The PDK used here is ASAP7 with modified .lib files: the timing, capacitance and power values were changed, while the .lef, .gds and wire RC files are unchanged. All results below are for the modified .lib, and differ from what the original PDK gives.

==> src/rtl/multicycle_sequencer_pkg.sv <==
// Shared typedefs for the multi-cycle CPU control path.
//   opcode_t     : 5-bit opcode field from the instruction register; the
//                  encoding space is wider than the defined opcodes, so
//                  undefined values can reach the sequencer.
//   seq_state_t  : sequencer FSM states.
//   is_alu/is_mem: opcode class helpers used by the sequencer in EXEC.
package multicycle_sequencer_pkg;

  typedef enum logic [4:0] {
    ADD  = 5'd0,
    SUB  = 5'd1,
    AND  = 5'd2,
    OR   = 5'd3,
    XOR  = 5'd4,
    SLL  = 5'd5,
    SRL  = 5'd6,
    SRA  = 5'd7,
    ADDI = 5'd8,
    LUI  = 5'd9,
    ANDI = 5'd10,
    ORI  = 5'd11,
    XORI = 5'd12,
    LOA  = 5'd13,
    LW   = 5'd14,
    SW   = 5'd15,
    BEQ  = 5'd16,
    BNE  = 5'd17,
    JMP  = 5'd18,
    NOP  = 5'd19
  } opcode_t;

  typedef enum logic [3:0] {
    RST_IDLE,
    FETCH,
    FETCH_WAIT,
    DECODE,
    EXEC,
    MEM,
    MEM_WAIT,
    WB,
    HALT,
    ERROR
  } seq_state_t;

  // Opcodes whose result lands in the accumulator/feedback register.
  function automatic logic is_alu(opcode_t op);
    return op inside {[ADD:SRA], ADDI, LUI, ANDI, ORI, XORI, LOA};
  endfunction

  // Opcodes that need a data-side memory access.
  function automatic logic is_mem(opcode_t op);
    return op inside {LW, SW};
  endfunction

endpackage

==> src/rtl/multicycle_sequencer_mem_wait_timer.sv <==
// Wait-cycle counter for the memory states of the sequencer.
//   clk, rst_n : clock, asynchronous active-low reset
//   clr        : return the count to zero (held while outside memory states)
//   en         : one cycle spent waiting in a memory state
//   expired    : this is the last allowed waiting cycle (TIMEOUT cycles total)
module mem_wait_timer #(
  parameter int TIMEOUT = 255
) (
  input  logic clk,
  input  logic rst_n,
  input  logic clr,
  input  logic en,
  output logic expired
);

  localparam int W = $clog2(TIMEOUT + 1);

  logic [W-1:0] cnt;
  logic         at_limit;

  // Saturating at TIMEOUT-1 keeps expired asserted if the FSM moves from one
  // wait state into the next on the final allowed cycle.
  assign at_limit = (cnt == W'(TIMEOUT - 1));
  assign expired  = en && at_limit;

  // NOTE: sequential state uses non-blocking assignments so every flop samples
  // pre-edge values, independent of process evaluation order.
  always_ff @(posedge clk or negedge rst_n) begin
    if (!rst_n) begin
      cnt <= '0;
    end else if (clr) begin
      cnt <= '0;
    end else if (en && !at_limit) begin
      cnt <= cnt + W'(1);
    end
  end

endmodule

==> src/rtl/multicycle_sequencer.sv <==
// Multi-cycle sequencer for the 16-bit CPU datapath.
// Steps FETCH -> DECODE -> EXEC -> [MEM] -> WB, arbitrates the single memory
// port between instruction fetch (PC) and data access (auxiliary register),
// gates the Controller write enables into their owning state, counts retired
// instructions, supports halt at an instruction boundary and traps into a
// sticky ERROR state on memory timeout.
//   op, ctrl_reg_we, ctrl_mem_we : decoded instruction / Controller strobes
//   halt_req                     : stop after the current instruction
//   mem_gnt, mem_rvalid          : memory handshake
//   mem_req, mem_addr_sel, mem_we: memory request (addr_sel 0 = PC, 1 = aux)
//   ir_we, mdr_we, acc_we, reg_we, pc_we : datapath register enables
//   halted, err, instr_cnt       : status
module multicycle_sequencer
  import multicycle_sequencer_pkg::*;
#(
  parameter int TIMEOUT = 255,
  parameter int CNT_W   = 16
) (
  input  logic             clk,
  input  logic             rst_n,
  input  opcode_t          op,
  input  logic             ctrl_reg_we,
  input  logic             ctrl_mem_we,
  input  logic             halt_req,
  input  logic             mem_gnt,
  input  logic             mem_rvalid,
  output logic             mem_req,
  output logic             mem_addr_sel,
  output logic             mem_we,
  output logic             ir_we,
  output logic             mdr_we,
  output logic             acc_we,
  output logic             reg_we,
  output logic             pc_we,
  output logic             halted,
  output logic             err,
  output logic [CNT_W-1:0] instr_cnt
);

  seq_state_t state, state_n;
  logic       in_wait;
  logic       expired;

  // The timer runs only in the four memory states; leaving them clears it,
  // so every entry to FETCH or MEM starts from zero.
  assign in_wait = (state inside {FETCH, FETCH_WAIT, MEM, MEM_WAIT});

  mem_wait_timer #(.TIMEOUT(TIMEOUT)) u_timer (
    .clk     (clk),
    .rst_n   (rst_n),
    .clr     (!in_wait),
    .en      (in_wait),
    .expired (expired)
  );

  // State register.
  always_ff @(posedge clk or negedge rst_n) begin
    if (!rst_n) begin
      state <= RST_IDLE;
    end else begin
      state <= state_n;
    end
  end

  // Retired-instruction counter: one increment per WB, wraps naturally.
  always_ff @(posedge clk or negedge rst_n) begin
    if (!rst_n) begin
      instr_cnt <= '0;
    end else if (state == WB) begin
      instr_cnt <= instr_cnt + CNT_W'(1);
    end
  end

  // Next-state logic. A handshake arriving on the last allowed cycle wins
  // over the timeout.
  // NOTE: every always_comb output gets a default first; a path that leaves
  // one unassigned would infer a latch.
  always_comb begin
    state_n = state;
    unique case (state)
      RST_IDLE: state_n = FETCH;
      FETCH: begin
        if (mem_gnt && mem_rvalid) state_n = DECODE;
        else if (mem_gnt)          state_n = FETCH_WAIT;
        else if (expired)          state_n = ERROR;
      end
      FETCH_WAIT: begin
        if (mem_rvalid)   state_n = DECODE;
        else if (expired) state_n = ERROR;
      end
      DECODE: state_n = EXEC;
      EXEC:   state_n = is_mem(op) ? MEM : WB;
      MEM: begin
        // Writes never return rvalid, so a granted write completes at once.
        if (mem_gnt) state_n = (ctrl_mem_we || mem_rvalid) ? WB : MEM_WAIT;
        else if (expired) state_n = ERROR;
      end
      MEM_WAIT: begin
        if (mem_rvalid)   state_n = WB;
        else if (expired) state_n = ERROR;
      end
      WB:      state_n = halt_req ? HALT : FETCH;
      HALT:    state_n = halt_req ? HALT : FETCH;
      ERROR:   state_n = ERROR;
      default: state_n = RST_IDLE;
    endcase
  end

  // Output decode. Enables come from the registered state only (plus the
  // memory handshake and Controller strobes), so none can rise while rst_n
  // holds the FSM in RST_IDLE.
  always_comb begin
    mem_req      = 1'b0;
    mem_addr_sel = 1'b0;
    mem_we       = 1'b0;
    ir_we        = 1'b0;
    mdr_we       = 1'b0;
    acc_we       = 1'b0;
    reg_we       = 1'b0;
    pc_we        = 1'b0;
    halted       = 1'b0;
    err          = 1'b0;
    unique case (state)
      FETCH: begin
        mem_req = 1'b1;
        ir_we   = mem_gnt && mem_rvalid;
      end
      FETCH_WAIT: ir_we = mem_rvalid;
      EXEC:       acc_we = is_alu(op);
      MEM: begin
        mem_req      = 1'b1;
        mem_addr_sel = 1'b1;
        mem_we       = ctrl_mem_we;
        mdr_we       = mem_gnt && !ctrl_mem_we && mem_rvalid;
      end
      MEM_WAIT: begin
        // Keep the data address selected while the read completes.
        mem_addr_sel = 1'b1;
        mdr_we       = mem_rvalid;
      end
      WB: begin
        reg_we = ctrl_reg_we;
        pc_we  = 1'b1;
      end
      HALT:    halted = 1'b1;
      ERROR:   err    = 1'b1;
      default: ;
    endcase
  end

endmodule

==> config.mk <==
export PLATFORM = asap7
export DESIGN_NAME = multicycle_sequencer
export DESIGN_NICKNAME = d
export VERILOG_FILES = /design/src/rtl/multicycle_sequencer_pkg.sv /design/src/rtl/multicycle_sequencer_mem_wait_timer.sv /design/src/rtl/multicycle_sequencer.sv
export SDC_FILE = /design/constraint.sdc
export NUM_CORES = 1
export LEC_CHECK = 0
export BUFFER_PORTS_ARGS = -buffer_cell BUFx2_ASAP7_75t_R
export CAP_MARGIN = 0
export CORE_MARGIN = 1
export CORE_UTILIZATION = 45
export CORNER = TC
export CTS_CLUSTER_SIZE = 28
export DETAILED_ROUTE_END_ITERATION = 10
export PLACE_DENSITY_LB_ADDON = 0.12
export SETUP_SLACK_MARGIN = 5.0
export SLEW_MARGIN = 20
export SYNTH_ARGS = -nofsm -noshare
export SYNTH_HDL_FRONTEND = slang
export SYNTH_SLANG_ARGS = --single-unit
export TC_NLDM_LIB_FILES = /design/modified/asap7sc7p5t_AO_RVT_TT_nldm_211120.lib /design/modified/asap7sc7p5t_INVBUF_RVT_TT_nldm_220122.lib /design/modified/asap7sc7p5t_OA_RVT_TT_nldm_211120.lib /design/modified/asap7sc7p5t_SIMPLE_RVT_TT_nldm_211120.lib /design/modified/asap7sc7p5t_SEQ_RVT_TT_nldm_220123.lib
export TNS_END_PERCENT = 50
==> constraint.sdc <==
# times in ps, capacitances in fF
create_clock -name clk -period 422 [get_ports clk]
set_input_delay 63.3 -clock clk [delete_from_list [all_inputs] [get_ports clk]]
set_output_delay 63.3 -clock clk [all_outputs]
set_load 1 [all_outputs]
==> asap7_excerpts/config.mk <==
# From asap7/config.mk (excerpt)
# A value set with ?= is a default, which the design's own settings replace.
export DONT_USE_CELLS          = *x1p*_ASAP7* *xp*_ASAP7*
export DONT_USE_CELLS          += SDF* ICG*
export MIN_ROUTING_LAYER       ?= M2
export MIN_CLK_ROUTING_LAYER   ?= M4
export MAX_ROUTING_LAYER       ?= M7
==> asap7_excerpts/tech.lef <==
# From asap7/lef/asap7_tech_1x_201209.lef (excerpt)
LAYER M1
  TYPE ROUTING ;
  DIRECTION VERTICAL ;
  PITCH 0.036 ;
  WIDTH 0.018 ;
END M1
LAYER M2
  TYPE ROUTING ;
  DIRECTION HORIZONTAL ;
  WIDTH 0.018 ;
  PITCH 0.045 0.036 ;
END M2
LAYER M3
  TYPE ROUTING ;
  DIRECTION VERTICAL ;
  PITCH 0.036 ;
  WIDTH 0.018 ;
END M3
LAYER M4
  TYPE ROUTING ;
  DIRECTION HORIZONTAL ;
  PITCH 0.048 ;
  WIDTH 0.024 ;
END M4
LAYER M5
  TYPE ROUTING ;
  DIRECTION VERTICAL ;
  PITCH 0.048 ;
  WIDTH 0.024 ;
END M5
LAYER M6
  TYPE ROUTING ;
  DIRECTION HORIZONTAL ;
  PITCH 0.064 ;
  WIDTH 0.032 ;
END M6
LAYER M7
  TYPE ROUTING ;
  DIRECTION VERTICAL ;
  PITCH 0.064 ;
  WIDTH 0.032 ;
  TYPE ROUTING ;
  DIRECTION VERTICAL ;
END M7
# From asap7/lef/asap7sc7p5t_28_R_1x_220121a.lef (excerpt)
SITE asap7sc7p5t
  CLASS CORE ;
  SIZE 0.054 BY 0.270 ;
END asap7sc7p5t
==> asap7_excerpts/setRC.tcl <==
# From asap7/setRC.tcl (excerpt)
# Resistance in kohm and capacitance in fF, per um of wire. Final timing uses extracted values instead.
set_layer_rc -layer M2 -resistance 4.62311E-02 -capacitance 1.84542E-01
set_layer_rc -layer M3 -resistance 3.63251E-02 -capacitance 1.53955E-01
set_layer_rc -layer M4 -resistance 2.03083E-02 -capacitance 1.89434E-01
set_layer_rc -layer M5 -resistance 1.93005E-02 -capacitance 1.71593E-01
set_layer_rc -layer M6 -resistance 1.18619E-02 -capacitance 1.76146E-01
set_layer_rc -layer M7 -resistance 1.25311E-02 -capacitance 1.47030E-01
set_wire_rc -signal -resistance 3.23151E-02 -capacitance 1.73323E-01
set_wire_rc -clock -resistance 5.13971E-02 -capacitance 1.44549E-01
==> asap7_excerpts/modified/cells.lib <==
/* Modified .lib (not the original ASAP7 values) */
/* Excerpt of the modified library that the flow read. Cells: for some kinds of gate, the type with
   the most total area after synthesis (run 1). Some cells of the worst setup path after synthesis
   (run 1) are included. Some of that path's arcs have their delay table, with only the index points
   near the path's slews and loads. Further tables are examples, with their first few index points
   only. All files have the units and conditions of the first. Everything else is left out. */
/* /design/modified/asap7sc7p5t_AO_RVT_TT_nldm_211120.lib (modified) */
library (asap7sc7p5t_AO_RVT_TT_nldm_211120) {
  delay_model : table_lookup;
  capacitive_load_unit (1,ff);
  leakage_power_unit : "1pW";
  time_unit : "1ps";
  voltage_unit : "1V";
  nom_voltage : 0.7;
  lu_table_template (delay_template_7x7_x1) {
    variable_1 : input_net_transition;
    variable_2 : total_output_net_capacitance;
  }
  cell (AO21x1_ASAP7_75t_R) {
    area : 0.08748;
    leakage_power () {
      value : 121.333;
    }
    pin (Y) {
      direction : output;
      function : "(A1 * A2) + (B)";
      timing () {
        related_pin : "A1";
        timing_sense : positive_unate;
        timing_type : combinational;
        cell_rise (delay_template_7x7_x1) {
          index_1 ("5, 10");
          index_2 ("0.72, 1.44, 2.88");
          values ( \
            "23.7282, 28.3854, 36.8481", \
            "25.3048, 29.9598, 38.4147" \
          );
        }
      }
    }
    pin (A1) {
      direction : input;
      capacitance : 0.522663;
    }
    pin (A2) {
      direction : input;
      capacitance : 0.535819;
    }
    pin (B) {
      direction : input;
      capacitance : 0.536493;
    }
  }
}
/* /design/modified/asap7sc7p5t_INVBUF_RVT_TT_nldm_220122.lib (modified) */
library (asap7sc7p5t_INVBUF_RVT_TT_nldm_211120) {
  lu_table_template (delay_template_7x7_x1) {
    variable_1 : input_net_transition;
    variable_2 : total_output_net_capacitance;
  }
  cell (BUFx2_ASAP7_75t_R) {
    area : 0.0729;
    leakage_power () {
      value : 124.148;
    }
    pin (Y) {
      direction : output;
      function : "A";
      timing () {
        related_pin : "A";
        timing_sense : positive_unate;
        timing_type : combinational;
        cell_fall (delay_template_7x7_x1) {
          index_1 ("5, 10, 20, 40");
          index_2 ("5.76, 11.52, 23.04");
          values ( \
            "40.4386, 55.0526, 83.4935", \
            "43.017, 57.6319, 86.1248", \
            "48.3434, 63.1123, 91.5912", \
            "58.4456, 73.1193, 101.472" \
          );
        }
      }
    }
    pin (A) {
      direction : input;
      capacitance : 0.470166;
    }
  }
  cell (INVx1_ASAP7_75t_R) {
    area : 0.04374;
    leakage_power () {
      value : 48.0893;
    }
    pin (Y) {
      direction : output;
      function : "!A";
      timing () {
        related_pin : "A";
        timing_sense : negative_unate;
        timing_type : combinational;
        cell_rise (delay_template_7x7_x1) {
          index_1 ("5, 10");
          index_2 ("0.72, 1.44, 2.88");
          values ( \
            "6.63086, 9.4476, 14.9525", \
            "8.35139, 11.1513, 16.6204" \
          );
        }
      }
    }
    pin (A) {
      direction : input;
      capacitance : 0.508341;
    }
  }
}
/* /design/modified/asap7sc7p5t_OA_RVT_TT_nldm_211120.lib (modified) */
library (asap7sc7p5t_OA_RVT_TT_nldm_211120) {
  lu_table_template (delay_template_7x7_x1) {
    variable_1 : input_net_transition;
    variable_2 : total_output_net_capacitance;
  }
  cell (OA21x2_ASAP7_75t_R) {
    area : 0.10206;
    leakage_power () {
      value : 152.927;
    }
    pin (Y) {
      direction : output;
      function : "(A1 * B) + (A2 * B)";
      timing () {
        related_pin : "A1";
        timing_sense : positive_unate;
        timing_type : combinational;
        cell_fall (delay_template_7x7_x1) {
          index_1 ("20, 40");
          index_2 ("1.44, 2.88");
          values ( \
            "28.4696, 32.0465", \
            "33.206, 36.8077" \
          );
        }
      }
    }
    pin (A1) {
      direction : input;
      capacitance : 0.576871;
    }
    pin (A2) {
      direction : input;
      capacitance : 0.608287;
    }
    pin (B) {
      direction : input;
      capacitance : 0.59556;
    }
  }
}
/* /design/modified/asap7sc7p5t_SIMPLE_RVT_TT_nldm_211120.lib (modified) */
library (asap7sc7p5t_SIMPLE_RVT_TT_nldm_211120) {
  lu_table_template (delay_template_7x7_x1) {
    variable_1 : input_net_transition;
    variable_2 : total_output_net_capacitance;
  }
  power_lut_template (power_template_7x7_x1) {
    variable_1 : input_transition_time;
    variable_2 : total_output_net_capacitance;
  }
  cell (AND2x2_ASAP7_75t_R) {
    area : 0.08748;
    pin (Y) {
      direction : output;
      function : "(A * B)";
      timing () {
        related_pin : "B";
        timing_sense : positive_unate;
        timing_type : combinational;
        cell_fall (delay_template_7x7_x1) {
          index_1 ("20, 40");
          index_2 ("1.44, 2.88");
          values ( \
            "27.2972, 30.7596", \
            "34.5325, 38.1151" \
          );
        }
      }
    }
    pin (A) {
      direction : input;
      capacitance : 0.565491;
    }
    pin (B) {
      direction : input;
      capacitance : 0.615797;
    }
  }
  cell (AND3x1_ASAP7_75t_R) {
    area : 0.08748;
    leakage_power () {
      value : 71.5396;
    }
    pin (Y) {
      direction : output;
      function : "(A * B * C)";
    }
    pin (A) {
      direction : input;
      capacitance : 0.690013;
    }
    pin (B) {
      direction : input;
      capacitance : 0.647028;
    }
    pin (C) {
      direction : input;
      capacitance : 0.646179;
    }
  }
  cell (NAND2x1_ASAP7_75t_R) {
    area : 0.08748;
    leakage_power () {
      value : 77.5502;
    }
    pin (Y) {
      direction : output;
      function : "(!A) + (!B)";
      timing () {
        related_pin : "A";
        timing_sense : negative_unate;
        timing_type : combinational;
        cell_rise (delay_template_7x7_x1) {
          index_1 ("5, 10");
          index_2 ("0.72, 1.44");
          values ( \
            "11.1035, 14.2752", \
            "12.939, 16.2148" \
          );
        }
      }
    }
    pin (A) {
      direction : input;
      capacitance : 1.19812;
    }
    pin (B) {
      direction : input;
      capacitance : 1.1983;
    }
  }
  cell (NOR2x1_ASAP7_75t_R) {
    area : 0.08748;
    leakage_power () {
      value : 87.8072;
    }
    pin (Y) {
      direction : output;
      function : "(!A * !B)";
      timing () {
        related_pin : "A";
        timing_sense : negative_unate;
        timing_type : combinational;
        cell_rise (delay_template_7x7_x1) {
          index_1 ("5, 10, 20");
          index_2 ("0.72, 1.44");
          values ( \
            "14.7189, 19.1684", \
            "17.1035, 21.5881", \
            "20.8895, 25.8797" \
          );
        }
      }
    }
    pin (A) {
      direction : input;
      capacitance : 1.24169;
    }
    pin (B) {
      direction : input;
      capacitance : 1.2613;
    }
  }
  cell (OR3x1_ASAP7_75t_R) {
    area : 0.08748;
    leakage_power () {
      value : 81.0049;
    }
    pin (Y) {
      direction : output;
      function : "(A) + (B) + (C)";
      timing () {
        related_pin : "A";
        timing_sense : positive_unate;
        timing_type : combinational;
        cell_rise (delay_template_7x7_x1) {
          index_1 ("5, 10");
          index_2 ("0.72, 1.44, 2.88");
          values ( \
            "14.236, 17.5105, 23.7333", \
            "16.029, 19.2973, 25.53" \
          );
        }
      }
      internal_power () {
        related_pin : "C";
        rise_power (power_template_7x7_x1) {
          index_1 ("5, 10, 20");
          index_2 ("0.72, 1.44, 2.88");
          values ( \
            "0.120748, 0.1258, 0.130159", \
            "0.116296, 0.121254, 0.126404", \
            "0.111662, 0.115539, 0.119776" \
          );
        }
      }
    }
    pin (A) {
      direction : input;
      capacitance : 0.573764;
    }
    pin (B) {
      direction : input;
      capacitance : 0.53647;
    }
    pin (C) {
      direction : input;
      capacitance : 0.536748;
    }
  }
  cell (TIEHIx1_ASAP7_75t_R) {
    area : 0.04374;
    leakage_power () {
      value : 0.815455;
    }
    pin (H) {
      direction : output;
      function : "1";
    }
  }
  cell (XNOR2x2_ASAP7_75t_R) {
    area : 0.16038;
    leakage_power () {
      value : 158.48;
    }
    pin (Y) {
      direction : output;
      function : "(A * B) + (!A * !B)";
      timing () {
        related_pin : "A";
        timing_sense : positive_unate;
        timing_type : combinational;
        when : "B";
        cell_rise (delay_template_7x7_x1) {
          index_1 ("5, 10");
          index_2 ("1.44, 2.88, 5.76");
          values ( \
            "34.8568, 40.7394, 50.8416", \
            "36.6946, 42.5765, 52.6807" \
          );
        }
      }
      internal_power () {
        related_pin : "B";
        when : "!A";
        rise_power (power_template_7x7_x1) {
          index_1 ("5, 10");
          index_2 ("1.44, 2.88, 5.76");
          values ( \
            "0.607217, 0.616936, 0.626486", \
            "0.602308, 0.611624, 0.620825" \
          );
        }
      }
    }
    pin (A) {
      direction : input;
      capacitance : 1.06019;
    }
    pin (B) {
      direction : input;
      capacitance : 1.02498;
    }
  }
}
/* /design/modified/asap7sc7p5t_SEQ_RVT_TT_nldm_220123.lib (modified) */
library (asap7sc7p5t_SEQ_RVT_TT_nldm_220123) {
  lu_table_template (delay_template_7x7) {
    variable_1 : input_net_transition;
    variable_2 : total_output_net_capacitance;
  }
  power_lut_template (passive_power_template_7x1) {
    variable_1 : input_transition_time;
  }
  cell (DFFASRHQNx1_ASAP7_75t_R) {
    area : 0.37908;
    leakage_power () {
      value : 170.247;
    }
    pin (QN) {
      direction : output;
      function : "IQN";
      timing () {
        related_pin : "CLK";
        timing_sense : non_unate;
        timing_type : rising_edge;
        cell_fall (delay_template_7x7) {
          index_1 ("5, 10");
          index_2 ("1.44, 2.88, 5.76");
          values ( \
            "49.413, 57.1337, 68.5485", \
            "50.8792, 58.6036, 70.0183" \
          );
        }
      }
    }
    pin (CLK) {
      direction : input;
      capacitance : 0.425867;
      internal_power () {
        when : "(!D * !RESETN * !SETN * !QN)";
        rise_power (passive_power_template_7x1) {
          index_1 ("5, 10");
          values ( \
            "0.250993, 0.248262" \
          );
        }
      }
    }
    pin (D) {
      direction : input;
      capacitance : 0.516745;
    }
    pin (RESETN) {
      direction : input;
      capacitance : 0.680607;
    }
    pin (SETN) {
      direction : input;
      capacitance : 0.993094;
    }
    ff (IQN,IQNN) {
      clear : "!SETN";
      clocked_on : "CLK";
      next_state : "!D";
      preset : "!RESETN";
    }
  }
}
(results with the modified .lib)
# ---- Yosys cells after proc, flatten, opt, wreduce, memory -nomap -nowiden
# Index checks and enable logic that the tools add are counted.
dict set report totals {
  ff_bits 28
  input_bits 12
  out_inout_bits 26
  elab_cells 64
}
dict set report op_classes {
  addsub 2
  order_cmp 2
  eq_ne 19
  muxes 22
  reduce_logical 16
}
# cell n
set ops {}
lappend ops {{$eq 5x4->1 const B} 8}
lappend ops {{$pmux 4 s9} 1}
lappend ops {{$mux 4} 7}
lappend ops {{$add 16x1->16 const B} 1}
lappend ops {{$eq 4x3->1 const B} 4}
lappend ops {{$mux 8} 2}
lappend ops {{$mux 1} 9}
lappend ops {{$add 8x1->8 const B} 1}
lappend ops {{$eq 4x2->1 const B} 2}
lappend ops {{$eq 4x4->1 const B} 2}
lappend ops {{$eq 8x8->1 const B} 1}
lappend ops {{$reduce_bool 7->1} 1}
lappend ops {{$logic_and 1x1->1} 6}
lappend ops {{$reduce_or 2->1} 3}
lappend ops {{$ge 5x1->1 const B} 1}
lappend ops {{$le 5x3->1 const B} 1}
lappend ops {{$eq 4x1->1 const B} 1}
lappend ops {{$logic_not 4->1} 1}
lappend ops {{$pmux 1 s2} 2}
lappend ops {{$reduce_bool 4->1} 1}
lappend ops {{$logic_not 1->1} 2}
lappend ops {{$mux 2} 1}
lappend ops {{$ne 2x1->1 const B} 1}
lappend ops {{$reduce_bool 2->1} 1}
lappend ops {{$logic_or 1x1->1} 1}

# ---- Longest topological paths before layout
# Gate-level depths: netlist (run 1).
dict set report depth {
  word_depth 7
  ltp_mapped 7
  mapped_depth_nobuf 4
}

# ---- Cells and area by module
# From an unflattened synthesis (run 1), not the netlist that was laid out.
dict set report unflattened {
  hier_cells 168
  area_unflattened_um2 24.203
}
# mod n_inst cells_per_inst area_each_um2 seq_area_each_um2
set by_module_without_submodules {}
lappend by_module_without_submodules {multicycle_sequencer 1 130 18.210 7.582}
lappend by_module_without_submodules {mem_wait_timer 1 38 5.992 3.033}

# ---- Worst setup path before layout (run 1)
# Ideal clock, no wire load.
dict set report synth_timing {
  kind {flip-flop to output port}
  start {register state[1]}
  end {output port mem_addr_sel}
  arrival_ps 242.7
  required_ps 358.7
  setup_slack_ps 116.0
  stages_incl_launch_ff 6
  path_buffers 2
  cell_sequence {DFFASRHQNx1 -> BUFx2 -> AND2x2 -> OA21x2 -> BUFx2 -> AND2x2}
}
dict set report synth_between {
  elab_chain_len 3
  elab_cells_between_ends 4
  classes_between {eq/ne: 2; mux: 1; reduce/logical: 1}
}
# item line
set synth_lines {}
lappend synth_lines {{start: declaration} multicycle_sequencer.sv:40} ;# seq_state_t state, state_n;
lappend synth_lines {{start signal: assignment} multicycle_sequencer.sv:61} ;# state <= state_n;
lappend synth_lines {{$eq 4x3->1} multicycle_sequencer.sv:123} ;# unique case (state)
lappend synth_lines {{$reduce_or 2->1 (no line) (*)} -}
lappend synth_lines {{$mux 1 (*)} multicycle_sequencer.sv:123}
lappend synth_lines {{end: declaration} multicycle_sequencer.sv:28} ;# output logic mem_addr_sel,
# Mark *: on every way between the ends. The rest lies on a longest branch, timed or not.

# ---- Worst setup path in the final report (run 1)
# Ends and elaborated chain as after synthesis.

# ---- Use of the excerpt's cells after synthesis (run 1)
# lib_cell n area_um2
set synth_cells_by_type {}
lappend synth_cells_by_type {DFFASRHQNx1 28 10.614}
lappend synth_cells_by_type {OR3x1 15 1.312}
lappend synth_cells_by_type {XNOR2x2 8 1.283}
lappend synth_cells_by_type {INVx1 26 1.137}
lappend synth_cells_by_type {AND3x1 12 1.050}
lappend synth_cells_by_type {AND2x2 8 0.700}
lappend synth_cells_by_type {BUFx2 7 0.510}
lappend synth_cells_by_type {OA21x2 4 0.408}
lappend synth_cells_by_type {AO21x1 4 0.350}
lappend synth_cells_by_type {NAND2x1 4 0.350}
lappend synth_cells_by_type {NOR2x1 3 0.262}
lappend synth_cells_by_type {TIEHIx1 1 0.044}
lappend synth_cells_by_type {{other types (15)} 46 5.584}
lappend synth_cells_by_type {{all cells} 166 23.605}

# ---- Cell delays on the worst setup path before layout (run 1)
# Ideal clock, no wire load.
dict set report synth_launch {
  kind {flip-flop to output port}
  launch_clk_at_ps 0.0
}
# lib_cell arc edges input_transition_ps load_fF cell_delay_ps
set synth_path_arcs {}
lappend synth_path_arcs {DFFASRHQNx1 {CLK -> QN} {rise -> fall} 0.0 1.47 48.1}
lappend synth_path_arcs {BUFx2 {A -> Y} {fall -> fall} 23.8 6.00 50.9}
lappend synth_path_arcs {AND2x2 {A -> Y} {fall -> fall} 37.2 4.27 41.3}
lappend synth_path_arcs {OA21x2 {A1 -> Y} {fall -> fall} 21.9 0.47 26.5}
lappend synth_path_arcs {BUFx2 {A -> Y} {fall -> fall} 8.4 6.19 43.3}
lappend synth_path_arcs {AND2x2 {B -> Y} {fall -> fall} 37.8 1.00 32.6}
dict set report synth_capture {
  arrival_ps 242.7
  required_ps 358.7
  setup_slack_ps 116.0
}

(results with the modified .lib)
==> metrics.csv, run 1 <==
metric,value,unit
fillers,290,
Post-Route Skew,7.607,ps
cts hold-fix bufs,0,
Iteration-0 DRC Markers,22,
Pwr Total,241.6,µW
"Min Clock Period, post-route",394.0,ps
routed wl M3,202,µm
IO buf count,36,
syn_area_per_cell,0.1422,µm²
largest net degree at the start of global routing,29,
# IOs,38,
Vias,1663,
detailed-route DRC error count,0,
core region area,50.42,µm²
max_slew headroom,45.35,%
max-cap violation count,0,
Crit Path Max Fanout,12,
Worst-Skew Late Latency,79,ps
share of layout cells above drive strength 1,32.44,%
synth warn,1,
Die H,9.242,µm
endpoints failing hold,0,
Final Max Slew Viols,0,
DR WL M4,34,µm
Routed Antenna Nets,0,
highest clock rate,2538,MHz
CP startpoint kind,register,
worst path required time,359,ps
CP Capture Type,output pin,
ys flop type,DFFASRHQNx1,
area occupied by multi-input gates,10.92,µm²
CTS Sinks,28,
row cnt,26,
Synth async-reset ratio,100.0,%
Final Setup Violations,0,
Worst R2R Path Depth,5,
"Seq/Total Area, Yosys",44.97,%
Die X-Extent,9.242,µm
Leakage,0.01565,µW
Tcrit/Tclk final,93.36,%
VDD IR max,1.785,mV
vias in the first global route,1508,
Total Wirelength,411,µm
arrival time worst endpoint,331,ps
DP HPWL,307.6,µm
first-pass GRT wire length,678,µm
PwrDens,8472,nW/µm²
ANT cells,0,
cts bufs inserted,3,
critical path type,register to output pin,
worst min-delay path class,primary input to asynchronous set/reset pin,
die area,85.41,µm²
"Reg clk slew, reported paths",69,ps
post-route core utilization,56.56,%
CTS H-tree depth,1,
register area,10.61,µm²
Seq cells post-synth,28,
RSZ-0062 raised after global routing,false,
CTS tree,done,
GRT Overall Usage,5.950,%
root buffer cell,BUFx2,
count of cell types in the netlist,27,
Synth Instances,166,
WL M2,162,µm
Final #Nets,238,
design area,28.52,µm²
placed inst area,28.04,µm²
DR WL/cell,1.484,µm
Detailed Routing Iterations Pass 1,2,
Congestion Overflow GR,0,
clock tree buffer depth,2,
global placer's final weighted congestion,0.5519,
status,completed,
synthesized cell area,23.61,µm²
Initial Util,46.82,%
Via-to-Cell Ratio,6.004,
Layout area overhead,20.82,%
worst slew pin tran,174.9,ps
setup TNS,0,ps
## logic make-up (layout without fill, tap and decap cells)
kind of cell / Yosys count / in the layout / share of synthesized area (%)
AND/OR/NAND/NOR: 69 / 69 / 27.36
buffers and inverters: 36 / 68 / 8.586
flip-flops: 28 / 28 / 44.97
XOR/XNOR: 17 / 17 / 11.98
AO/OA/AOI/OAI: 15 / 15 / 6.918
other: 1 / 28 / 0.1853
## synth_stat cells (2+ instances only)
library cell | n | share of area, %
DFFASRHQNx1 | 28 | 45
OR5x1 | 4 | 2.0
AND3x1 | 12 | 4.4
AO21x1 | 4 | 1.5
NOR2x1 | 3 | 1.1
OA211x2 | 2 | 0.99
OAI21x1 | 2 | 0.99
NAND2x1 | 4 | 1.5
AND2x2 | 8 | 3.0
BUFx2 | 7 | 2.2
XOR2x2 | 2 | 1.4
BUFx6f | 2 | 1.2
OR4x1 | 9 | 3.9
OR2x2 | 7 | 2.6
OA21x2 | 4 | 1.7
AND4x1 | 5 | 2.2
XNOR2x1 | 7 | 5.2
XNOR2x2 | 8 | 5.4
INVx1 | 26 | 4.8
OR3x1 | 15 | 5.6
## final timing paths
kind | from | slack, ps | to
max | state[1] | 28 | mem_addr_sel
min | rst_n | 24 | instr_cnt[9]
max reg2reg | state[0] | 59 | instr_cnt[10]
min reg2reg | u_timer.cnt[6] | 67 | u_timer.cnt[6]
max in group asynchronous | rst_n | 365 | u_timer.cnt[2]
min in group clk | halt_req | 35 | state[3]
## layout make-up
type / count / area share (%)
clock buffers: 3 / 0.7669
clock inverters: 1 / 0.3067
inverters: 26 / 3.988
multi-input cells: 101 / 38.29
flip-flops and latches: 28 / 37.22
well taps: 52 / 5.317
tie cells: 28 / 4.294
repair buffers: 38 / 9.816
## flip-flops by register name, summed over array words and instances, names as in the netlist
register     flops
u_timer.cnt      8
state            4
instr_cnt       16
## layout by cell type (no fill, tap or decap), drive strengths merged
master,n
BUF,41
NOR2,3
AOI211,1
OR4,9
AND3,12
AOI21,1
OA21,4
AND2,8
NAND2,4
OR5,4
OAI21,2
NAND3,1
OA211,2
OR2,7
XNOR2,15
OR3,15
AND4,5
XOR2,2
TIEHI,28
DFFASRHQN,28
INV,27
AO21,4
AND5,1
AO32,1
## metrics by stage
stage	hold slack, ps	setup slack (ps)	cells
floorplan	45.31	116.0	193
global placement	67.12	85.83	271
detailed placement	68.11	82.35	271
CTS	25.11	13.24	275
global route	27.24	15.93	277
finish	24.06	28.02	277
## where the power goes
part	leakage (µW)	switching [µW]	internal, µW
clock	0.000282	22.6	7.03
combinational	0.0129	55.2	65.9
sequential	0.00247	21.9	68.9
total	0.0157	99.7	142
## worst max-delay path, cell delays in order, from the launching register on
cell,delay [ps]
DFFASRHQNx1,90
INVx1,25
AND2x2,35
OA21x2,40
AND2x2,31
BUFx2,29
## timing repair
| item | in CTS | in global routing |
|---|---|---|
| setup buffers | 0 | 2 |
| gates resized for setup | 0 | 0 |
| endpoints found under the hold margin | 0 | 0 |
| setup endpoints to repair | 0 | 2 |
## metal layers
layer | vias to the layer above | part of all wire (%) | global-route usage (%)
M7 | - | 0 | 0
M6 | 0 | 0 | 0
M5 | 0 | 2.9 | 1.923
M4 | 14 | 8.3 | 2.077
M3 | 90 | 49 | 11.10
M2 | 928 | 39 | 14.10
M1 | 631 | - | -
Power figures use the tool's default switching activity.
==> run 2, diff against run 1 <==
--- a/config.mk
+++ b/config.mk
@@ -5,13 +5,13 @@
 export SDC_FILE = /design/constraint.sdc
 export NUM_CORES = 1
 export LEC_CHECK = 0
-export BUFFER_PORTS_ARGS = -buffer_cell BUFx2_ASAP7_75t_R
 export CAP_MARGIN = 0
 export CORE_MARGIN = 1
 export CORE_UTILIZATION = 45
 export CORNER = TC
 export CTS_CLUSTER_SIZE = 28
 export DETAILED_ROUTE_END_ITERATION = 10
+export DONT_BUFFER_PORTS = 1
 export PLACE_DENSITY_LB_ADDON = 0.12
 export SETUP_SLACK_MARGIN = 5.0
 export SLEW_MARGIN = 20
(results with the modified .lib)
==> run 2 against run 1 <==
Net effect:
- combinational power decreased by 11%
- worst setup slack improved by 10 ps
- largest power group unchanged
- wire length decreased by 2.7%
- critical path type unchanged
==> metrics.csv, run 2 (same netlist as run 1, synthesis figures left out) <==
metric,value,unit,change
Final Max Slew Viols,0,,unchanged
WL M2,152,µm,was 162 µm
VDD IR max,1.863,mV,was 1.785 mV
CP startpoint kind,register,,unchanged
critical path's slowest cell,DFFASRHQNx1,,unchanged
status,completed,,unchanged
CTS Sinks,28,,unchanged
clock tree buffer depth,2,,unchanged
crit path from,state[0],,was state[1]
vias in the first global route,1441,,was 1508
Layout area overhead,9.759,%,was 20.82%
worst path required time,359,ps,about the same
cts bufs inserted,3,,unchanged
max-cap violation count,0,,unchanged
Final Setup Violations,0,,unchanged
CP most frequent cell,AND2x2,,unchanged
Leakage,0.01225,µW,was 0.01565 µW
highest clock rate,2606,MHz,was 2538 MHz
# IOs,38,,unchanged
Die X-Extent,9.242,µm,unchanged
Via-to-Cell Ratio,6.328,,was 6.004
"Min Clock Period, post-route",383.8,ps,was 394.0 ps
CTS H-tree depth,1,,unchanged
DR WL M4,42,µm,was 34 µm
Worst setup endpoint,mem_addr_sel,,unchanged
Congestion Overflow GR,0,,unchanged
die area,85.41,µm²,unchanged
Worst-Skew Late Latency,77,ps,was 79 ps
Die H,9.242,µm,unchanged
detailed-route DRC error count,0,,unchanged
cell family with most CP delay,flip-flops,,unchanged
share of layout cells above drive strength 1,19.58,%,was 32.44%
DP HPWL,291.2,µm,was 307.6 µm
IO buf count,0,,was 36
CP peak stage delay,84,ps,was 90 ps
global placer's final weighted congestion,0.5457,,was 0.5519
PwrDens,8811,nW/µm²,was 8472 nW/µm²
placed inst area,25.50,µm²,was 28.04 µm²
endpoints failing hold,0,,unchanged
Worst path depth,4,,was 5
Vias,1525,,was 1663
Reg with most FFs,instr_cnt,,unchanged
Total Wirelength,400,µm,was 411 µm
pre-CTS WS,88.76,ps,was 82.35 ps
Routed Antenna Nets,0,,unchanged
Hold Crit Start,halt_req,,
Largest register FFs,16,,unchanged
CTS tree,done,,unchanged
Final WS setup,38.25,ps,was 28.02 ps
max_slew headroom,46.51,%,was 45.35%
first-pass GRT wire length,678,µm,unchanged
R2R Setup Slk,83,ps,was 59 ps
Crit Path Max Fanout,10,,was 12
Reg-to-Reg End,instr_cnt[10],,unchanged
cts hold-fix bufs,1,,was 0
Final #Nets,202,,was 238
arrival time worst endpoint,320,ps,was 331 ps
setup bufs post-CTS,0,,unchanged
ANT cells,0,,unchanged
Tcrit/Tclk final,90.94,%,was 93.36%
setup TNS,0,ps,unchanged
RSZ-0062 raised after global routing,false,,unchanged
largest net degree at the start of global routing,29,,unchanged
top flop regs,"instr_cnt: 16 flops, u_timer.cnt: 8 flops, state: 4 flops",,unchanged
number of gates resized after CTS,0,,unchanged
routed wl M3,191,µm,was 202 µm
"Reg clk slew, reported paths",65,ps,was 69 ps
core region area,50.42,µm²,unchanged
worst path bufs/invs,1,,was 2
cells along the critical path,INVx1 > AND2x2 > OA21x2 > AND2x2,,was INVx1 > AND2x2 > OA21x2 > AND2x2 > BUFx2
GRT Overall Usage,5.993,%,was 5.950%
Worst R2R Path Depth,4,,was 5
root buffer cell,BUFx2,,unchanged
row cnt,26,,unchanged
most frequent cells in the layout,"DFFASRHQNx1 (28), TIEHIx1 (28), INVx1 (26)",,"was BUFx2 (39), DFFASRHQNx1 (28), TIEHIx1 (28)"
Detailed Routing Iterations Pass 1,3,,was 2
worst slew pin tran,171.2,ps,was 174.9 ps
CP Capture Type,output pin,,unchanged
worst min-delay path class,primary input to register,,was primary input to asynchronous set/reset pin
critical path type,register to output pin,,unchanged
Iteration-0 DRC Markers,41,,was 22
worst hold path depth,2,,
top layer in use,M5,,unchanged
Post-Route Skew,6.465,ps,was 7.607 ps
design area,25.91,µm²,was 28.52 µm²
DR WL/cell,1.660,µm,was 1.484 µm
Crit Reg-Reg Startpoint,state[0],,unchanged
Initial Util,46.82,%,unchanged
[run 2: cell type report]
cell class	instances	area, µm²
Tie cell	28	1.225
Clock buffer	4	0.3353
Timing Repair Buffer	2	0.1604
Tap cell	52	1.516
Sequential cell	28	10.61
Multi-Input combinational cell	101	10.92
Inverter	26	1.137
Fill cell	275	24.51
[run 2: per-stage QoR]
stage          hold slack (ps)  instances  utilization, %  power (µW)
4_1_cts                  4.020        241           51.39       229.9
3_3_place_gp             46.14        236           50.58       196.7
3_5_place_dp             46.15        236           50.58       198.1
2_1_floorplan            45.31        193               -       195.8
5_1_grt                 0.7408        241           51.39       238.7
6_report                 7.037        241           51.39       228.3
[run 2: how the worst min path moves through the flow]
stage	end	slack, ps
global placement	instr_cnt[15]	46
floorplan	instr_cnt[0]	45
detailed placement	instr_cnt[15]	46
CTS	state[3]	4
global route	state[3]	0.7
finish	state[3]	7
[run 2: per-layer routing]
layer	vias to the layer above	track usage (%)
M1	557	-
M4	21	2.361
M3	91	11.72
M2	856	13.41
M7	-	0
M6	0	0
M5	0	1.824
[run 2: where the power goes]
group          leakage [µW]  internal (µW)  total, µW  switching [µW]
sequential          0.00247           68.9       89.2            20.3
combinational       0.00947           55.7        108            52.6
clock              0.000310           9.09       30.8            21.7
==> run 3, diff against run 2 <==
--- a/config.mk
+++ b/config.mk
@@ -5,6 +5,7 @@
 export SDC_FILE = /design/constraint.sdc
 export NUM_CORES = 1
 export LEC_CHECK = 0
+export ABC_AREA = 1
 export CAP_MARGIN = 0
 export CORE_MARGIN = 1
 export CORE_UTILIZATION = 45
@@ -17,6 +18,8 @@
 export SLEW_MARGIN = 20
 export SYNTH_ARGS = -nofsm -noshare
 export SYNTH_HDL_FRONTEND = slang
+export SYNTH_HIERARCHICAL = 1
+export SYNTH_MINIMUM_KEEP_SIZE = 0
 export SYNTH_SLANG_ARGS = --single-unit
 export TC_NLDM_LIB_FILES = /design/modified/asap7sc7p5t_AO_RVT_TT_nldm_211120.lib /design/modified/asap7sc7p5t_INVBUF_RVT_TT_nldm_220122.lib /design/modified/asap7sc7p5t_OA_RVT_TT_nldm_211120.lib /design/modified/asap7sc7p5t_SIMPLE_RVT_TT_nldm_211120.lib /design/modified/asap7sc7p5t_SEQ_RVT_TT_nldm_220123.lib
 export TNS_END_PERCENT = 50
(results with the modified .lib)
==> run 3 against run 2 <==
Net effect:
- sequential power decreased by 9.8%
- power rose by 16%
- critical path depth is 7 higher
- worst setup slack better by 13 ps
- via count rose by 20%
- final area increased by 21%
- maximum frequency rose by 3.5%
- die area up 15%
- first-iteration DRC count down 41%
- utilization is 0.75 points lower
- critical path type is now register to register
- critical endpoint is now state[0]
==> metrics.csv, run 3 <==
metric,value,unit,change
CP startpoint kind,register,,unchanged
ANT cells,0,,unchanged
Largest register FFs,16,,unchanged
cts bufs inserted,3,,unchanged
clock tree buffer depth,2,,unchanged
Seq cells post-synth,28,,unchanged
highest clock rate,2697,MHz,was 2606 MHz
worst path required time,490,ps,was 359 ps
worst slew pin tran,175.5,ps,was 171.2 ps
Initial Util,45.63,%,was 46.82%
CP Capture Type,register,,was output pin
Synth async-reset ratio,100.0,%,unchanged
vias in the first global route,1686,,was 1441
WL M2,173,µm,was 152 µm
Pwr Total,265.8,µW,was 228.3 µW
Crit Path Max Fanout,7,,was 10
Worst-Skew Late Latency,78,ps,was 77 ps
Routed Antenna Nets,0,,unchanged
core region area,61.73,µm²,was 50.42 µm²
share of layout cells above drive strength 1,19.92,%,was 19.58%
number of gates resized after CTS,0,,unchanged
Via-to-Cell Ratio,5.749,,was 6.328
CTS tree,done,,unchanged
"Seq/Total Area, Yosys",37.68,%,was 44.97%
endpoints failing hold,0,,unchanged
first-pass GRT wire length,752,µm,was 678 µm
most frequent cells in the layout,"INVx1 (47), NAND2x1 (32), DFFASRHQNx1 (28), TIEHIx1 (28), OAI21x1 (20)",,"was DFFASRHQNx1 (28), TIEHIx1 (28), INVx1 (26)"
CP most frequent cell,INVx1,,was AND2x2
die area,98.23,µm²,was 85.41 µm²
fin cells,319,,was 241
Final Setup Violations,0,,unchanged
post-synth top area cell,DFFASRHQNx1,,unchanged
largest net degree at the start of global routing,29,,unchanged
Final WS setup,51.23,ps,was 38.25 ps
routed wl M3,221,µm,was 191 µm
RSZ-0062 raised after global routing,false,,unchanged
# IOs,38,,unchanged
critical path type,register to register,,was register to output pin
area occupied by multi-input gates,14.04,µm²,was 10.92 µm²
max_slew headroom,45.14,%,was 46.51%
IO buf count,0,,unchanged
detailed-route DRC error count,0,,unchanged
top flop regs,"instr_cnt: 16 flops, u_timer/cnt: 8 flops, state: 4 flops",,"was instr_cnt: 16 flops, u_timer.cnt: 8 flops, state: 4 flops"
Leakage,0.01739,µW,was 0.01225 µW
VDD IR max,1.991,mV,was 1.863 mV
fillers,348,,was 275
Iteration-0 DRC Markers,24,,was 41
root buffer cell,BUFx2,,unchanged
max-cap violation count,0,,unchanged
post-route core utilization,50.64,%,was 51.39%
critical path's slowest cell,DFFASRHQNx1,,unchanged
Vias,1834,,was 1525
setup TNS,0,ps,unchanged
Final Max Slew Viols,0,,unchanged
CTS H-tree depth,1,,unchanged
CTS Sinks,28,,unchanged
"Reg clk slew, reported paths",68,ps,was 65 ps
syn_area_per_cell,0.1219,µm²,was 0.1422 µm²
arrival time worst endpoint,439,ps,was 320 ps
status,completed,,unchanged
Die H,9.911,µm,was 9.242 µm
share of the synthesized area in the top cell type,37.68,%,was 44.97%
Post-Route Skew,7.266,ps,was 6.465 ps
Total Wirelength,456,µm,was 400 µm
"Min Clock Period, post-route",370.8,ps,was 383.8 ps
Synth Instances,231,,was 166
DR WL/cell,1.429,µm,was 1.660 µm
most common cell in the netlist,INVx1,,was DFFASRHQNx1
CP peak stage delay,63,ps,was 84 ps
synth top area cells,"DFFASRHQNx1 (38%), NAND2x1 (9.9%), OAI21x1 (8.3%), INVx1 (7.3%), OR3x1 (5.0%)",,"was DFFASRHQNx1 (45%), OR3x1 (5.6%), XNOR2x2 (5.4%), XNOR2x1 (5.2%), INVx1 (4.8%)"
GRT Overall Usage,5.787,%,was 5.993%
"commonest non-fill, non-tap cell in the layout",INVx1,,
Die X-Extent,9.911,µm,was 9.242 µm
global placer's final weighted congestion,0.5349,,was 0.5457
synth warn,33,,was 1
synthesized cell area,28.17,µm²,was 23.61 µm²
ys flop type,DFFASRHQNx1,,unchanged
worst min-delay path class,primary input to register,,unchanged
Congestion Overflow GR,0,,unchanged
Tcrit/Tclk final,87.86,%,was 90.94%
Post-synth top cells,"INVx1 (47), NAND2x1 (32), DFFASRHQNx1 (28)",,"was DFFASRHQNx1 (28), INVx1 (26), OR3x1 (15)"
cells along the critical path,INVx2 > OR3x1 > AND2x2 > INVx1 > AND4x1 > INVx1 > NAND2x1 > AO21x1 > INVx1 > AOI21x1 > AO21x1,,was INVx1 > AND2x2 > OA21x2 > AND2x2
placed insts,314,,was 236
DR WL M4,39,µm,was 42 µm
Detailed Routing Iterations Pass 1,2,,was 3
register area,10.61,µm²,unchanged
Reg with most FFs,instr_cnt,,unchanged
Layout area overhead,10.97,%,was 9.759%
Final #Nets,274,,was 202
DP HPWL,356.4,µm,was 291.2 µm
count of cell types in the netlist,31,,was 27
row cnt,29,,was 26
PwrDens,8504,nW/µm²,was 8811 nW/µm²
pre-CTS WS,58.76,ps,was 88.76 ps
## run 3: cell count changes after synthesis, sizes merged, moves of 3 or more
cell / change
AOI21: +3
AND4: -3
NAND2: +33
INV: +39
OR4: -6
OR2: -4
NAND3: +3
OAI21: +18
BUF: -8
AO21: +4
XNOR2: -15
OR5: -4
NOR2: +7
## run 3: kinds of logic (layout without fill, tap and decap cells)
family,Yosys count,count (layout),share of synthesized area [%]
buffers and inverters,67,71,12.16
other,2,28,0.3106
AND/OR/NAND/NOR,92,92,32.76
flip-flops,28,28,37.68
AO/OA/AOI/OAI,38,38,14.75
XOR/XNOR,4,4,2.329
## run 3: where the power goes
| part | leakage [µW] | switching, µW | internal, µW | total, µW |
|---|---|---|---|---|
| combinational | 0.0146 | 99.9 | 53.8 | 154 |
| sequential | 0.00245 | 14.1 | 66.4 | 80.5 |
| clock | 0.000310 | 22.6 | 9.11 | 31.7 |
| total | 0.0174 | 137 | 129 | 266 |
## run 3: final cells by class
type	instances	share of cell area [%]
multi-input cells	134	44.92
flip-flops and latches	28	33.96
inverters	65	10.21
well taps	58	5.410
tie cells	28	3.918
clock buffers	4	1.073
repair buffers	2	0.5131
## run 3: routing by layer
| layer | global-route usage (%) | vias to the layer above | part of all wire [%] |
|---|---|---|---|
| M5 | 1.812 | 0 | 4.6 |
| M1 | - | 732 | - |
| M3 | 11.49 | 83 | 48 |
| M4 | 2.151 | 30 | 8.6 |
| M6 | 0 | 0 | 0 |
| M2 | 12.84 | 989 | 38 |
| M7 | 0 | - | 0 |
## run 3: metrics by stage
| stage | area, µm² | hold slack [ps] |
|---|---|---|
| 2_1_floorplan | 29.31 | 45.31 |
| 3_3_place_gp | 30.85 | 45.90 |
| 3_5_place_dp | 30.85 | 45.89 |
| 4_1_cts | 31.26 | 6.907 |
| 5_1_grt | 31.26 | 7.090 |
| 6_report | 31.26 | 9.071 |
## run 3: worst paths after layout
| kind | end | depth (start not counted) | start | slack [ps] |
|---|---|---|---|---|
| setup / recovery | state[0] | 11 | state[1] | 51 |
| setup reg to reg | state[0] | 11 | state[1] | 51 |
| max in group asynchronous | instr_cnt[6] | 1 | rst_n | 365 |
| min in group asynchronous | u_timer/cnt[2] | 1 | rst_n | 27 |
| hold reg to reg | u_timer/cnt[0] | 1 | u_timer/cnt[0] | 61 |
| hold / removal | state[3] | 3 | halt_req | 9 |
## run 3: critical path, delay by kind of cell (launching register included)
| kind | cells | cell delay [ps] |
|---|---|---|
| AO/OA/AOI/OAI | 3 | 71 |
| buffers and inverters | 4 | 74 |
| flip-flops | 1 | 63 |
| AND/OR/NAND/NOR | 4 | 151 |
## run 3: what timing repair did
action / in CTS / in global routing
setup buffers: 0 / 0
endpoints found under the hold margin: 28 / 0
hold buffers: 1 / 0
